`src/rtl/bht_ctrl.sv`:
```
// Branch-history-table port controller: zero-latency lookups plus a coalescing update queue.
// Define BHT_FWD_EN to forward queued counters to lookups before they drain.
module bht_ctrl #(
    parameter int unsigned LOGINDEX = 8,
    parameter int unsigned CTRW     = 2,
    parameter int unsigned QDEPTH   = 4,
    parameter int unsigned LOGQ     = 2
) (
    input  logic                clk,
    input  logic                reset,
    input  logic                lk_valid,
    input  logic [LOGINDEX-1:0] lk_index,
    output logic                lk_ready,
    output logic                lk_taken,
    output logic [CTRW-1:0]     lk_ctr,
    input  logic                up_valid,
    input  logic [LOGINDEX-1:0] up_index,
    input  logic [CTRW-1:0]     up_ctr,
    input  logic                up_taken,
    output logic                up_ready,
    output logic                ram_we,
    output logic [LOGINDEX-1:0] ram_index,
    output logic [CTRW-1:0]     ram_data,
    input  logic [CTRW-1:0]     ram_rdata,
    output logic [LOGQ:0]       q_count
);

    localparam logic [CTRW-1:0] CtrMax = {CTRW{1'b1}};
    localparam logic [LOGQ:0]   QFull  = (LOGQ + 1)'(QDEPTH);

    logic [LOGINDEX-1:0] idx_q [QDEPTH];
    logic [LOGINDEX-1:0] idx_d [QDEPTH];
    logic [CTRW-1:0]     ctr_q [QDEPTH];
    logic [CTRW-1:0]     ctr_d [QDEPTH];
    logic [QDEPTH-1:0]   vld_q, vld_d;
    logic [LOGQ-1:0]     head_q, head_d;
    logic [LOGQ-1:0]     tail_q, tail_d;
    logic [LOGQ:0]       cnt_q, cnt_d;

    logic                q_full;
    logic                lk_grant;
    logic                drain;
    logic                enq;
    logic                up_hit;
    logic [LOGQ-1:0]     up_pos;
    logic [CTRW-1:0]     up_base;
    logic [CTRW-1:0]     up_next;
    logic                alloc;
    logic                merge;

    // Port arbitration: lookups win unless the queue is full.
    assign q_full   = (cnt_q == QFull);
    assign lk_grant = lk_valid && !q_full;
    assign drain    = !lk_grant && (cnt_q != '0);
    assign enq      = up_valid && !q_full;

    assign lk_ready  = !q_full;
    assign up_ready  = !q_full;
    assign q_count   = cnt_q;
    assign ram_we    = drain;
    assign ram_index = drain ? idx_q[head_q] : lk_index;
    assign ram_data  = ctr_q[head_q];

    // Walk oldest to youngest so the last match is the youngest.
    always_comb begin
        up_hit = 1'b0;
        up_pos = '0;
        for (int unsigned k = 0; k < QDEPTH; k++) begin
            logic [LOGQ-1:0] p;
            p = head_q + LOGQ'(k);
            if (vld_q[p] && (idx_q[p] == up_index)) begin
                up_hit = 1'b1;
                up_pos = p;
            end
        end
    end

    always_comb begin
        up_base = up_hit ? ctr_q[up_pos] : up_ctr;
        if (up_taken) begin
            up_next = (up_base == CtrMax) ? up_base : up_base + CTRW'(1);
        end else begin
            up_next = (up_base == '0) ? up_base : up_base - CTRW'(1);
        end
    end

    // A hit on a head that leaves this cycle cannot be merged into; append instead.
    assign alloc = enq && (!up_hit || ((up_pos == head_q) && drain));
    assign merge = enq && !alloc;

    always_comb begin
        idx_d  = idx_q;
        ctr_d  = ctr_q;
        vld_d  = vld_q;
        head_d = head_q;
        tail_d = tail_q;
        cnt_d  = cnt_q;
        if (drain) begin
            vld_d[head_q] = 1'b0;
            head_d        = head_q + LOGQ'(1);
        end
        if (merge) begin
            ctr_d[up_pos] = up_next;
        end
        if (alloc) begin
            idx_d[tail_q] = up_index;
            ctr_d[tail_q] = up_next;
            vld_d[tail_q] = 1'b1;
            tail_d        = tail_q + LOGQ'(1);
        end
        case ({alloc, drain})
            2'b10:   cnt_d = cnt_q + (LOGQ + 1)'(1);
            2'b01:   cnt_d = cnt_q - (LOGQ + 1)'(1);
            default: cnt_d = cnt_q;
        endcase
    end

    always_ff @(posedge clk or posedge reset) begin
        if (reset) begin
            for (int unsigned i = 0; i < QDEPTH; i++) begin
                idx_q[i] <= '0;
                ctr_q[i] <= '0;
            end
            vld_q  <= '0;
            head_q <= '0;
            tail_q <= '0;
            cnt_q  <= '0;
        end else begin
            idx_q  <= idx_d;
            ctr_q  <= ctr_d;
            vld_q  <= vld_d;
            head_q <= head_d;
            tail_q <= tail_d;
            cnt_q  <= cnt_d;
        end
    end

`ifdef BHT_FWD_EN
    logic            fwd_hit;
    logic [CTRW-1:0] fwd_ctr;

    always_comb begin
        fwd_hit = 1'b0;
        fwd_ctr = '0;
        for (int unsigned k = 0; k < QDEPTH; k++) begin
            logic [LOGQ-1:0] p;
            p = head_q + LOGQ'(k);
            if (vld_q[p] && (idx_q[p] == lk_index)) begin
                fwd_hit = 1'b1;
                fwd_ctr = ctr_q[p];
            end
        end
    end

    assign lk_ctr = fwd_hit ? fwd_ctr : ram_rdata;
`else
    assign lk_ctr = ram_rdata;
`endif

    assign lk_taken = lk_ctr[CTRW-1];

endmodule
```
`config.mk`:
```
export PLATFORM = asap7
export DESIGN_NAME = bht_ctrl
export DESIGN_NICKNAME = d
export VERILOG_FILES = /design/src/rtl/bht_ctrl.sv
export SDC_FILE = /design/constraint.sdc
export NUM_CORES = 1
export LEC_CHECK = 0
export ABC_AREA = 1
export BUFFER_PORTS_ARGS = -buffer_cell BUFx2_ASAP7_75t_R
export CAP_MARGIN = 20
export CORE_UTILIZATION = 62
export CORNER = TC
export CTS_CLUSTER_DIAMETER = 5
export DETAILED_ROUTE_END_ITERATION = 16
export GPL_TIMING_DRIVEN = 0
export PLACE_DENSITY = 0.91
export SYNTH_ARGS = -nofsm -noshare
export SYNTH_HDL_FRONTEND = slang
export SYNTH_SLANG_ARGS = --single-unit
```
`constraint.sdc`:
```
# times in ps, capacitances in fF
create_clock -name clk -period 613 [get_ports clk]
set_clock_uncertainty 20 [all_clocks]
set_input_delay 91.95 -clock clk [delete_from_list [all_inputs] [get_ports clk]]
set_output_delay 91.95 -clock clk [all_outputs]
set_load 10 [all_outputs]
```
## Yosys cells after proc, flatten, opt, wreduce, memory -nomap -nowiden

Index checks and enable logic that the tools add are counted.

- Flip-flop bits (word level): 51
- Input bits: 25
- Output and inout port bits: 19
- Word-level logic and storage cells: 132

- $add $sub $neg: 8
- $lt $le $gt $ge: 15
- Equal/unequal tests: 9
- Multiplexer cells: 57
- Bitwise gates (word level): 9
- Reduce and logical (&&, ||, !) cells: 22

Operators by type and width:

| operator | number |
|---|---|
| $mux 8 | 12 |
| $bmux 8 s2 | 4 |
| $bwmux 32 | 1 |
| $eq 8x8->1 | 4 |
| $mux 2 | 14 |
| $ge 3x3->1 const B | 6 |
| $not 2->3 | 6 |
| $bwmux 8 | 2 |
| $demux 8 s2 | 1 |
| $lt 2x3->1 const B | 5 |
| $logic_and 1x1->1 | 14 |
| $mux 1 | 10 |
| $bmux 1 s2 | 4 |
| $bmux 2 s2 | 2 |
| $demux 2 s2 | 2 |
| $mux 4 | 2 |
| $add 2x1->2 const B | 3 |
| $lt 3x1->1 const B | 2 |
| $pmux 3 s2 | 1 |
| $add 2x2->2 const B | 2 |
| $and 4x4->4 | 1 |
| $demux 1 s2 | 2 |
| $eq 2x2->1 const B | 2 |
| $ge 2x1->1 const B | 2 |
| 13 further kinds | 16 |

## Logic depth before layout (Yosys ltp)

Gate-level depths: netlist (run 1).

- Word-level depth: 22
- Gate-level depth with buffers: 23

## Worst setup path after synthesis (run 1)

No wires, ideal clock.

- Path type: reg2reg
- Start: reg head_q[0]
- End: reg ctr_q[2] (netlist bit)
- Arrival time: 529.1 ps
- Path slack: 38.6 ps
- Cell stages (with the launch flop): 20
- Path through: DFFASRHQNx1 > BUFx6f > BUFx6f > BUFx6f > NAND2x1 > NAND2x1 > OA21x2 > XOR2x2 > NOR3x1 > NAND3x1 > OAI21x1 > AOI21x1 > NOR2x2 > NAND2x1 > AOI21x1 > OAI21x1 > NOR2x1 > BUFx3 > OR2x2 > AOI21x1

- Longest elaborated chain between the ends: 22

RTL lines:

| what | RTL line | source |
|---|---|---|
| from (decl) | 36 | `logic [LOGQ-1:0] head_q, head_d;` |
| from (signal assigned) | 125 | `head_q <= '0;` |
| from (signal assigned) | 132 | `head_q <= head_d;` |
| $add 2x1->2 or $not 2->3 (tied branches) | 70, 71 |  |
| $not 2->3 (not written as such) or $bmux 8 s2 (tied branches) | 71 | `if (vld_q[p] && (idx_q[p] == up_index)) begin` |
| $bmux 8 s2 or $mux 8 (tied branches) | 71 |  |
| $mux 8 (not written as such) | 71 |  |
| $mux 8 (not written as such) or $eq 8x8->1 (tied branches) | 71 |  |
| $eq 8x8->1 or $logic_and 1x1->1 (tied branches) | 71 |  |
| $logic_and 1x1->1 or $mux 2 (tied branches) | 71 |  |
| $mux 2 (3 in a row) | 71 |  |
| (+4 left out) | - |  |
| $mux 2 | 79 | `up_base = up_hit ? ctr_q[up_pos] : up_ctr;` |
| $sub 2x1->2, or another cell as far along | 83 | `up_next = (up_base == '0) ? up_base : up_base - CTRW'(1);` |
| $mux 2, on equally long branches | 83, 81 |  |
| $mux 2 | 80 | `if (up_taken) begin` |
| $bwmux 8 | 103 | `ctr_d[up_pos] = up_next;` |
| $mux 8 | 102 | `if (merge) begin` |
| $bwmux 8 | 107 | `ctr_d[tail_q] = up_next;` |
| $mux 8 * | 105 | `if (alloc) begin` |
| to (signal assigned) | 130 | `ctr_q <= ctr_d;` |
| to (decl) | 33 | `logic [CTRW-1:0] ctr_q [QDEPTH];` |

Every way passes the cells marked *; elsewhere a longest branch is shown, timed or not. The select of a mux whose other input is x is not followed.
A chain may end at the register's enable or synchronous reset.

## Worst setup path in the final report (run 1)

- Start: reg head_q[0]
- End: reg ctr_q[7] (netlist bit)

Same word-level chain as after synthesis.

==> results of run 1 <==
## area by class of cell
type / count / area, µm² / share of cell area (%)
multi-input combinational: 617 / 62.91 / 63.04
sequential: 51 / 19.33 / 19.37
buffer: 47 / 4.461 / 4.470
inverter: 85 / 3.791 / 3.798
timing repair buffer: 44 / 3.630 / 3.638
tap: 88 / 2.566 / 2.571
tie: 51 / 2.231 / 2.235
clock buffer: 7 / 0.7873 / 0.7889
clock inverter: 1 / 0.08748 / 0.08766
## cells by family (layout without fill, tap and decap cells)
| family | after synthesis | after routing | share of synthesized area, % |
|---|---|---|---|
| AO/OA/AOI/OAI | 214 | 214 | 25.87 |
| XOR/XNOR | 22 | 22 | 3.938 |
| buffers and inverters | 132 | 184 | 8.974 |
| flip-flops | 51 | 51 | 21.40 |
| other | 1 | 51 | 0.04842 |
| AND/OR/NAND/NOR | 381 | 381 | 39.77 |
## synth_stat cells, types with 2 or more instances
cell type and n:
INVx1_ASAP7_75t_R 83, DFFASRHQNx1_ASAP7_75t_R 51, BUFx4f_ASAP7_75t_R 7, OAI22x1_ASAP7_75t_R 2
AOI211x1_ASAP7_75t_R 3, BUFx2_ASAP7_75t_R 23, AND2x2_ASAP7_75t_R 31, AND3x1_ASAP7_75t_R 13
OR3x1_ASAP7_75t_R 5, NOR2x1_ASAP7_75t_R 131, OA21x2_ASAP7_75t_R 11, OR2x2_ASAP7_75t_R 9
NOR2x2_ASAP7_75t_R 2, NAND3x1_ASAP7_75t_R 16, AO21x1_ASAP7_75t_R 59, AO22x1_ASAP7_75t_R 2
OAI21x1_ASAP7_75t_R 70, XOR2x2_ASAP7_75t_R 20, NAND2x1_ASAP7_75t_R 153, BUFx6f_ASAP7_75t_R 3
NOR3x1_ASAP7_75t_R 17, AOI21x1_ASAP7_75t_R 66, AND4x1_ASAP7_75t_R 3, BUFx3_ASAP7_75t_R 13
## path summary, 6_finish.rpt
path                       slack, ps                   start                     end
max                               17   head_q[0]$_DFFE_PP0P_      ctr_q[7]$_DFF_PP0_
max reg2reg                       17   head_q[0]$_DFFE_PP0P_      ctr_q[7]$_DFF_PP0_
min reg2reg                       49  q_count[1]$_DFFE_PP0P_  q_count[1]$_DFFE_PP0P_
max in group asynchronous        464                   reset    idx_q[4]$_DFFE_PP0P_
min                               27                   reset      ctr_q[1]$_DFF_PP0_
min in group clk                  44             up_index[3]   idx_q[11]$_DFFE_PP0P_
## per-stage QoR
step	setup TNS, ps	instances	area (µm²)
2_1_floorplan	0	851	92.52
3_3_place_gp	-63.21	974	97.64
3_5_place_dp	-198.6	975	97.98
4_1_cts	0	986	99.11
5_1_grt	-2.049	991	99.80
6_report	0	991	99.80
## repair_timing
item,CTS,global route
resized for setup,0,7
setup endpoints to repair,40,25
setup buffers,3,5
endpoints found under the hold margin,0,0
pin swaps,1,6
## per-layer routing
layer	up-vias	part of all wire, %
M4	49	11
M2	3714	37
M5	0	2.0
M7	-	0
M3	475	50
M1	2699	-
M6	0	0
## sequential cells by signal, indices dropped and copies added (netlist names)
register,cells
head_q,2
tail_q,2
vld_q,4
q_count,3
idx_q,32
ctr_q,8
## report_power, final
part	switching [mW]	internal [mW]
Clock	0.0307	0.0241
Combinational	0.747	0.465
Sequential	0.0656	0.172
Total	0.843	0.660
==> metrics.md, run 1 <==
| Metric | Value |
|---|---|
| Count of mapped cells out of synthesis | about 800 |
| Area growth from synthesis to final layout | 10.47% |
| GRT Max-Usage Layer | M2 |
| Commonest non-fill, non-tap cell in the layout | NAND2x1_ASAP7_75t_R |
| Share of flip-flops with an asynchronous set or reset | 100.0% |
| Max-slew violations | 0 |
| Num ports | 44 |
| Levels on crit path | 20 |
| Clock buffers created by TritonCTS | 5 |
| Pwr Total | around 1.5 mW |
| Peak fanout along the critical path | 10 |
| Total number of H-tree levels | 2 |
| Routed wire length on M3 | 973 µm |
| Mapped Area | 90.34 µm² |
| Share of post-route cells with drive strength above 1 | 19.49% |
| Worst slack on hold paths | 26.90 ps |
| Port Buffer Count | 35 |
| Global-route congestion overflow total | 0 |
| Cell Pwr Density | 15070 mW/mm² |
| Final worst setup slack | 16.71 ps |
| Total inserted antenna cells | 0 |
| Sequence of cells on the critical path | BUFx6f, BUFx6f, BUFx6f, BUFx4f, NAND2x1, AOI21x1, OAI21x1, NAND2x1, OR3x1, NOR3x1, NAND3x1, AOI21x1, NOR2x2, NAND2x1, AOI21x1, OAI21x1, NOR2x1, BUFx6f, OR2x2, AOI21x1 |
| DIE WIDTH | 14.07 µm |
| CTS sink cnt | between 50 and 60 |
| Hold Fails Final Rpt | 0 |
| Hold buffer count at cts | 0 |
| Cell at the root of the clock tree | BUFx4_ASAP7_75t_R |
| Most used cells in the layout excluding fill and tap cells | NAND2x1_ASAP7_75t_R (152), NOR2x1_ASAP7_75t_R (131), INVx1_ASAP7_75t_R (82), OAI21x1_ASAP7_75t_R (70), AOI21x1_ASAP7_75t_R (66) |
| Average wire per cell in the routed design | 1.966 µm |
| Main flop type after synthesis | DFFASRHQNx1_ASAP7_75t_R |
| Fill cell count | 754 |
| Vias/cell | roughly 7 |
| Final cycle utilization of the critical path | 97.27% |
| Sequential share of the synthesized area | 21.40% |
| Placement Rows | 44 |
| Routed wire length | 1.948 mm |
| Static Leakage | 68.00 nW |
| Critical path startpoint category | flip-flop |
| Worst Path Arrival | a little over 600 ps |
| Dominant cell type by area after synthesis | DFFASRHQNx1_ASAP7_75t_R |
| Router iterations before antenna repair | 4 |
| Maximum clock path buffer count | 2 |
| Global-route M2 utilization | 30.19% |
| Highest attainable clock frequency | ~1700 MHz |
| # setup viols final | 0 |
| Count of state elements after synthesis | 51 |
| Placement Setup Slack | -17.93 ps |
| Worst path top cell family by delay | simple AND/OR/NAND/NOR gates |
| CP bufs+invs | 5 |
| Cell with the biggest individual delay on the critical path | DFFASRHQNx1_ASAP7_75t_R |
| Weighted congestion reported at the end of routability-driven placement | 0.6295 |
| Post-route DRC violation count | 0 |
| Sum of net half-perimeters after detailed placement | 1.590 mm |
| Cell types with the largest area share after synthesis | DFFASRHQNx1_ASAP7_75t_R (21%), NAND2x1_ASAP7_75t_R (15%), NOR2x1_ASAP7_75t_R (13%), OAI21x1_ASAP7_75t_R (9.0%), AOI21x1_ASAP7_75t_R (8.5%) |
| Period minus WS final | between 500 and 600 ps |
| Worst R2R Path Depth | 20 |
| IR drop worst, VDD | 4258 µV |
| Initial core utilization | between 60% and 70% |
| M2 routed wirelength after detailed routing | 713 µm |
| CP peak stage delay | 64 ps |
| Clock transition at the register clock pins on the worst setup and hold paths after CTS | ~28 ps |
| Measured slew at the worst slew-check pin | 100.2 ps |
| Crit Path Category | reg2reg |
| Vias after detailed routing | 6937 |
| Die area | 198.0 µm² |
| M4 track demand over resource | 1.396% |
| Final Net Count | 927 |
| Kind of end point of the critical path | flip-flop |
| M3 track demand over resource in global routing | around a quarter |
| Insertion delay to the later sink of the worst-skew pair | 59 ps |
| Number of synthesis warnings | 1 |
| Hold Path Class | in2async |
| M4 routed WL | 223 µm |
| Share of the core filled with cells in the final layout | 69.76% |
| Share of Yosys cell area claimed by the top area cell type | 21.40% |
| Number of global-route vias before repair | 6155 |
| Maxcap violations | 0 |
| Pin count of the biggest net entering global routing | 34 |
| Status | completed |
| Number of nets still failing antenna checks after routing | 0 |
| Mean area per synthesized cell | approximately 0.11 µm² |
| Headroom to the max-slew limit | 68.69% |
| Global router's overall resource usage | 12.08% |
| Clock tree from TritonCTS | done |
| DRC marker count from the first detailed-route iteration | 156 |
| Number of library cell types mapped by synthesis | 32 |
| Die extent in y | 14.07 µm |
| Standard cell core area | 143.1 µm² |
| Wire length of the first global-routing pass | 3.042 mm |
| Critical Path RT | 634 ps |
No activity file was read; power rests on OpenSTA's default activity.
==> run 2, diff against run 1 <==
REMOVE_ABC_BUFFERS = 1   (was default)
==> metrics.md, run 2 (synthesis gave the netlist of run 1 again) <==
| Metric | Value |
|---|---|
| Status | finished with violations (was completed) |
| Violations in the final reports | negative setup slack |
| # setup viols final | 41 (was 0) |
| CP peak stage delay | 82 ps (was 64 ps) |
| Global router's overall resource usage | 12.84% (was 12.08%) |
| Unrepaired setup endpoints after global routing | true |
| Standard cell core area | 143.1 µm² (unchanged) |
| Final Net Count | 987 (was 927) |
| CTS sink cnt | 51 (unchanged) |
| Maximum clock path buffer count | 2 (unchanged) |
| Maxcap violations | 0 (unchanged) |
| Critical Path RT | 640 ps (was 634 ps) |
| Final cycle utilization of the critical path | 102.2% (was 97.27%) |
| Crit Path Category | reg2reg (unchanged) |
| Headroom to the max-slew limit | 51.10% (was 68.69%) |
| Hold buffer count at cts | 0 (unchanged) |
| Cell at the root of the clock tree | BUFx4_ASAP7_75t_R (unchanged) |
| Vias after detailed routing | 7735 (was 6937) |
| Wire length of the first global-routing pass | 3.206 mm (was 3.042 mm) |
| Highest attainable clock frequency | 1597 MHz (was 1677 MHz) |
| Total number of H-tree levels | 2 (unchanged) |
| Kind of end point of the critical path | flip-flop (unchanged) |
| Insertion delay to the later sink of the worst-skew pair | 65 ps (was 59 ps) |
| Port Buffer Count | 38 (was 35) |
| Router iterations before antenna repair | 4 (unchanged) |
| Clock buffers created by TritonCTS | 5 (unchanged) |
| Final worst setup slack | -13.22 ps (was 16.71 ps) |
| Die area | 198.0 µm² (unchanged) |
| Sequence of cells on the critical path | BUFx6f, BUFx16f, INVx11, BUFx4f, NAND2x1, AO21x1, AO21x1, NAND2x1, NOR2x1, NAND3x1, NOR2x1, AOI21x1, AOI21x1, NOR2x2, NAND2x1, AOI21x1, OAI21x1, BUFx6f, BUFx4f, NOR2x2, BUFx6f, AO21x1 (was BUFx6f, BUFx6f, BUFx6f, BUFx4f, NAND2x1, AOI21x1, OAI21x1, NAND2x1, OR3x1, NOR3x1, NAND3x1, AOI21x1, NOR2x2, NAND2x1, AOI21x1, OAI21x1, NOR2x1, BUFx6f, OR2x2, AOI21x1) |
| Share of post-route cells with drive strength above 1 | 26.27% (was 19.49%) |
| Average wire per cell in the routed design | 2.294 µm (was 1.966 µm) |
| Fin cells | 1051 (was 991) |
| Total inserted antenna cells | 0 (unchanged) |
| Placement Setup Slack | -229.5 ps (was -17.93 ps) |
| Placement Rows | 44 (unchanged) |
| Critical path startpoint category | flip-flop (unchanged) |
| Most used cells in the layout excluding fill and tap cells | NAND2x1_ASAP7_75t_R (147), NOR2x1_ASAP7_75t_R (122), INVx1_ASAP7_75t_R (79), OAI21x1_ASAP7_75t_R (70), BUFx3_ASAP7_75t_R (69) (was NAND2x1_ASAP7_75t_R (152), NOR2x1_ASAP7_75t_R (131), INVx1_ASAP7_75t_R (82), OAI21x1_ASAP7_75t_R (70), AOI21x1_ASAP7_75t_R (66)) |
| Initial core utilization | 63.15% (unchanged) |
| Leading registers by flop count | idx_q: 32 flops, ctr_q: 8 flops, vld_q: 4 flops (unchanged) |
| Area growth from synthesis to final layout | 20.88% (was 10.47%) |
| Hold Fails Final Rpt | 0 (unchanged) |
| Clock transition at the register clock pins on the worst setup and hold paths after CTS | 32 ps (was 28 ps) |
| IR drop worst, VDD | 4576 µV (was 4258 µV) |
| Largest register by flop count | idx_q (unchanged) |
| Number of placed instances with taps included | 942 (was 975) |
| Worst Path Arrival | 653 ps (was 617 ps) |
| Worst slack on hold paths | 24.83 ps (was 26.90 ps) |
| Max-slew violations | 0 (unchanged) |
| Worst path top cell family by delay | compound AO/OA/AOI/OAI gates (was simple AND/OR/NAND/NOR gates) |
| Hold Path Class | in2async (unchanged) |
| DRC marker count from the first detailed-route iteration | 145 (was 156) |
| Post-route DRC violation count | 0 (unchanged) |
| Die extent in y | 14.07 µm (unchanged) |
| Period minus WS final | 626.2 ps (was 596.3 ps) |
| Routed wire length | 2.411 mm (was 1.948 mm) |
| Cell Pwr Density | 15820 mW/mm² (was 15070 mW/mm²) |
| Global-route congestion overflow total | 0 (unchanged) |
| Clock tree from TritonCTS | done (unchanged) |
| Vias/cell | 7.360 (was 7.000) |
| Number of nets still failing antenna checks after routing | 0 (unchanged) |
| Cell area after placement | 95.99 µm² (was 97.98 µm²) |
| Num ports | 44 (unchanged) |
| Final design instance area without fill | 109.2 µm² (was 99.80 µm²) |
| Peak fanout along the critical path | 13 (was 10) |
| Flip-flop count of the largest register after layout | 32 (unchanged) |
| DIE WIDTH | 14.07 µm (unchanged) |
| Commonest non-fill, non-tap cell in the layout | NAND2x1_ASAP7_75t_R (unchanged) |
| Static Leakage | 81.88 nW (was 68.00 nW) |
| Pin count of the biggest net entering global routing | 32 (was 34) |
| Weighted congestion reported at the end of routability-driven placement | 0.5823 (was 0.6295) |
| Number of global-route vias before repair | 6679 (was 6155) |
| Cell with the biggest individual delay on the critical path | DFFASRHQNx1_ASAP7_75t_R (unchanged) |
| Measured slew at the worst slew-check pin | 156.5 ps (was 100.2 ps) |
| CP bufs+invs | 7 (was 5) |
| Sum of net half-perimeters after detailed placement | 1.297 mm (was 1.590 mm) |
| Pwr Total | 1.728 mW (was 1.504 mW) |
[run 2: changes by cell type in the layout (fill, tap and decap cells not counted), sizes merged]
cell     delta
INV         +3
CKINVDC     +2
XOR2        +2
NOR2        +3
BUF        +50
[run 2: worst paths after layout]
path | startpoint | to | slack [ps] | depth (start not counted)
min in group clk | up_index[3] | idx_q[11]$_DFFE_PP0P_ | 39 | 2
min reg2reg | q_count[1]$_DFFE_PP0P_ | q_count[1]$_DFFE_PP0P_ | 50 | 1
max reg2reg | head_q[0]$_DFFE_PP0P_ | idx_q[14]$_DFFE_PP0P_ | -13 | 22
min | reset | idx_q[19]$_DFFE_PP0P_ | 25 | 2
max | head_q[0]$_DFFE_PP0P_ | idx_q[14]$_DFFE_PP0P_ | -13 | 22
max in group asynchronous | reset | idx_q[4]$_DFFE_PP0P_ | 469 | 3
[run 2: area by class of cell]
class,count,area [µm²]
tie,51,2.231
sequential,51,19.33
timing repair buffer,143,14.70
timing repair inverter,3,0.6561
inverter,85,4.228
multi-input combinational,622,64.75
fill,616,33.85
clock buffer,5,0.5103
clock inverter,3,0.2333
tap,88,2.566
[run 2: routing by layer]
metal	routed length, µm	global-route usage, %	vias to the layer above
M7	0	0	-
M6	5	0.03280	0
M5	84	3.337	8
M4	328	3.116	72
M3	1294	27.69	647
M2	698	27.91	4186
M1	-	-	2822
[run 2: through the flow]
| step | TNS [ps] | utilization, % |
|---|---|---|
| after floorplan | -24961 | - |
| after global placement | -33192 | 65.38 |
| after detailed placement | -9071 | 67.10 |
| after CTS | 0 | 71.11 |
| after global routing | -628.2 | 76.34 |
| final | -403.1 | 76.34 |
[run 2: timing repair]
item                                    in CTS  in global routing
cloned                                       7                  4
pin swaps                                   11                 24
gates resized for setup                     24                 34
setup buffers                               36                 57
endpoints found under the setup margin      49                 47
[run 2: report_power, final]
group	total, mW	leakage (nW)	switching [mW]	internal [mW]
Sequential	0.236	8.96	0.0647	0.171
Combinational	1.44	72.1	0.844	0.595
Clock	0.0530	0.853	0.0359	0.0171
==> run 3, diff against run 2 <==
BUFFER_PORTS_ARGS = default   (was -buffer_cell BUFx2_ASAP7_75t_R)
CORE_UTILIZATION = 65   (was 62)
DONT_BUFFER_PORTS = 1   (was default)
PLACE_DENSITY = 0.92   (was 0.91)
clock period = 660 ps   (was 613 ps; I/O delays follow)
==> metrics.md, run 3 (synthesis gave the netlist of run 1 again) <==
| Metric | Value |
|---|---|
| Maxcap violations | 0 (unchanged) |
| Number of nets still failing antenna checks after routing | 0 (unchanged) |
| Total number of H-tree levels | 2 (unchanged) |
| Insertion delay to the later sink of the worst-skew pair | 63 ps (was 65 ps) |
| Port Buffer Count | 0 (was 38) |
| Cell Pwr Density | 14580 mW/mm² (was 15820 mW/mm²) |
| Highest attainable clock frequency | 1569 MHz (was 1597 MHz) |
| # setup viols final | 0 (was 41) |
| Clock share of power | 3.5% (was 3.1%) |
| Largest register by flop count | idx_q (unchanged) |
| Number of global-route vias before repair | 6192 (was 6679) |
| Worst Path Arrival | 664 ps (was 653 ps) |
| Combinational fraction of design power | 81.5% (was 83.3%) |
| Vias/cell | 7.302 (was 7.360) |
| Status | completed (was finished with violations) |
| Sequential fraction of design power | 15.0% (was 13.7%) |
| Headroom to the max-slew limit | 39.17% (was 51.10%) |
| Measured slew at the worst slew-check pin | 194.7 ps (was 156.5 ps) |
| Placement Rows | 43 (was 44) |
| Final Net Count | 885 (was 987) |
| DIE WIDTH | 13.79 µm (was 14.07 µm) |
| Sum of net half-perimeters after detailed placement | 1.278 mm (was 1.297 mm) |
| Unrepaired setup endpoints after global routing | false (was true) |
| Max-slew violations | 0 (unchanged) |
| Period minus WS final | 637.4 ps (was 626.2 ps) |
| Cell area after placement | 93.17 µm² (was 95.99 µm²) |
| Static Leakage | 68.49 nW (was 81.88 nW) |
| Num ports | 44 (unchanged) |
| Peak fanout along the critical path | 25 (was 13) |
| Global router's overall resource usage | 12.17% (was 12.84%) |
| R2R Path Start | head_q[0]$_DFFE_PP0P_ (unchanged) |
| Leading registers by flop count | idx_q: 32 flops, ctr_q: 8 flops, vld_q: 4 flops (unchanged) |
| Hold buffer count at cts | 0 (unchanged) |
| Hold Path Class | in2async (unchanged) |
| Post-route DRC violation count | 0 (unchanged) |
| Routed wire length | 1.954 mm (was 2.411 mm) |
| IR drop worst, VDD | 6151 µV (was 4576 µV) |
| Switching portion of total power | 55.93% (was 54.65%) |
| Switching component of the power | 0.8082 mW (was 0.9443 mW) |
| Fin cells | 947 (was 1051) |
| Cell at the root of the clock tree | BUFx4_ASAP7_75t_R (unchanged) |
| Worst R2R Path Depth | 23 (was 22) |
| Wire length of the first global-routing pass | 3.004 mm (was 3.206 mm) |
| Pwr Total | 1.445 mW (was 1.728 mW) |
| Flip-flop count of the largest register after layout | 32 (unchanged) |
| Internal power component | 0.6367 mW (was 0.7836 mW) |
| Share of the core filled with cells in the final layout | 72.85% (was 76.34%) |
| Worst r2r dst | idx_q[29]$_DFFE_PP0P_ (was idx_q[14]$_DFFE_PP0P_) |
| Standard cell core area | 136.0 µm² (was 143.1 µm²) |
| Commonest non-fill, non-tap cell in the layout | NAND2x1_ASAP7_75t_R (unchanged) |
| Final cycle utilization of the critical path | 96.57% (was 102.2%) |
| Vias after detailed routing | 6915 (was 7735) |
| Global-route congestion overflow total | 0 (unchanged) |
| Weighted congestion reported at the end of routability-driven placement | 0.5877 (was 0.5823) |
| Critical Path RT | 686 ps (was 640 ps) |
| Number of placed instances with taps included | 902 (was 942) |
| Clock tree from TritonCTS | done (unchanged) |
| Fill cell count | 646 (was 616) |
| Final design instance area without fill | 99.11 µm² (was 109.2 µm²) |
| Die area | 190.1 µm² (was 198.0 µm²) |
| Kind of end point of the critical path | flip-flop (unchanged) |
| Router iterations before antenna repair | 4 (unchanged) |
| Share of post-route cells with drive strength above 1 | 16.84% (was 26.27%) |
| Die extent in y | 13.79 µm (was 14.07 µm) |
| Placement Setup Slack | -175.3 ps (was -229.5 ps) |
| Worst slack on hold paths | 12.22 ps (was 24.83 ps) |
| Pin count of the biggest net entering global routing | 45 (was 32) |
| Average wire per cell in the routed design | 2.063 µm (was 2.294 µm) |
| Most used cells in the layout excluding fill and tap cells | NAND2x1_ASAP7_75t_R (147), NOR2x1_ASAP7_75t_R (126), INVx1_ASAP7_75t_R (81), OAI21x1_ASAP7_75t_R (70), AOI21x1_ASAP7_75t_R (66) (was NAND2x1_ASAP7_75t_R (147), NOR2x1_ASAP7_75t_R (122), INVx1_ASAP7_75t_R (79), OAI21x1_ASAP7_75t_R (70), BUFx3_ASAP7_75t_R (69)) |
| Maximum clock path buffer count | 2 (unchanged) |
| Clock buffers created by TritonCTS | 5 (unchanged) |
| Sum Neg Setup Slack | 0 ps (was -403.1 ps) |
| Final worst setup slack | 22.63 ps (was -13.22 ps) |
| Reg-to-reg slack, setup | 23 ps (was -13 ps) |
| CTS sink cnt | 51 (unchanged) |
| DRC marker count from the first detailed-route iteration | 110 (was 145) |
| Total inserted antenna cells | 0 (unchanged) |
| Area growth from synthesis to final layout | 9.716% (was 20.88%) |
| Initial core utilization | 66.40% (was 63.15%) |
| Clock transition at the register clock pins on the worst setup and hold paths after CTS | 32 ps (about the same) |
| Crit Path Category | reg2reg (unchanged) |
| Critical path startpoint category | flip-flop (unchanged) |
| Hold Fails Final Rpt | 0 (unchanged) |
run 3: changes by cell type in the layout (fill, tap and decap cells not counted), moves of 3 or more:
cell,before,now
BUFx3_ASAP7_75t_R,69,19
BUFx2_ASAP7_75t_R,39,0
BUFx6f_ASAP7_75t_R,22,15
NOR2x1_ASAP7_75t_R,122,126
NOR2x2_ASAP7_75t_R,14,10
BUFx4f_ASAP7_75t_R,3,0
run 3: metal layers:
metal	part of all wire (%)	GRT usage, %	wire, µm	vias to the layer above
M6	0	0.03311	0	0
M5	1.9	1.751	38	3
M4	12	2.610	232	37
M7	0	0	0	-
M1	-	-	-	2620
M3	53	26.69	1034	489
M2	33	27.50	649	3766
run 3: how the worst max path moves through the flow:
stage,start,endpoint,cells past startpoint
floorplan,head_q[0]$_DFFE_PP0P_,ctr_q[0]$_DFF_PP0_,16
global placement,head_q[0]$_DFFE_PP0P_,ctr_q[1]$_DFF_PP0_,16
detailed placement,head_q[0]$_DFFE_PP0P_,ctr_q[1]$_DFF_PP0_,22
CTS,head_q[0]$_DFFE_PP0P_,ctr_q[4]$_DFF_PP0_,21
global route,head_q[0]$_DFFE_PP0P_,idx_q[30]$_DFFE_PP0P_,24
finish,head_q[0]$_DFFE_PP0P_,idx_q[29]$_DFFE_PP0P_,23
run 3: layout make-up:
cell class / instances / area (µm²) / area share, %
inverter: 85 / 4.170 / 4.207
clock inverter: 3 / 0.2916 / 0.2942
tie: 51 / 2.231 / 2.251
timing repair inverter: 1 / 0.1166 / 0.1177
tap: 86 / 2.508 / 2.530
multi-input combinational: 621 / 64.09 / 64.67
clock buffer: 5 / 0.5103 / 0.5149
sequential: 51 / 19.33 / 19.51
timing repair buffer: 44 / 5.861 / 5.914
run 3: power by group through the flow:
stage / Clock, mW / Combinational, mW / Sequential, mW
3_3_place_gp: 0 / 1.01 / 0.261
2_1_floorplan: 0 / 0.933 / 0.249
4_1_cts: 0.0506 / 1.12 / 0.216
6_report: 0.0501 / 1.18 / 0.217
5_1_grt: 0.0529 / 1.22 / 0.220
3_5_place_dp: 0 / 1.07 / 0.220
run 3: what timing repair did:
action / 4_1_cts / 5_1_grt
cloned: 4 / 3
resized for setup: 16 / 15
setup endpoints to repair: 54 / 46
setup buffers: 21 / 11
pin swaps: 7 / 8
run 3: worst max-delay path: stages, from the launching register on:
cell and delay (ps):
DFFASRHQNx1_ASAP7_75t_R 64, BUFx6f_ASAP7_75t_R 24, BUFx10_ASAP7_75t_R 26, BUFx10_ASAP7_75t_R 36, INVx6_ASAP7_75t_R 31, NAND2x1_ASAP7_75t_R 26
NAND2x1_ASAP7_75t_R 17, NAND2x1_ASAP7_75t_R 16, OAI21x1_ASAP7_75t_R 15, OR2x2_ASAP7_75t_R 31, NAND2x1_ASAP7_75t_R 16, NOR3x1_ASAP7_75t_R 17
NAND3x1_ASAP7_75t_R 30, OAI21x1_ASAP7_75t_R 22, AOI21x1_ASAP7_75t_R 32, NOR2x2_ASAP7_75t_R 18, NAND2x1_ASAP7_75t_R 15, AOI21x1_ASAP7_75t_R 12
OAI21x1_ASAP7_75t_R 23, BUFx6f_ASAP7_75t_R 28, NOR2x2_ASAP7_75t_R 17, BUFx6f_ASAP7_75t_R 26, NOR2x1_ASAP7_75t_R 13, AO21x1_ASAP7_75t_R 17
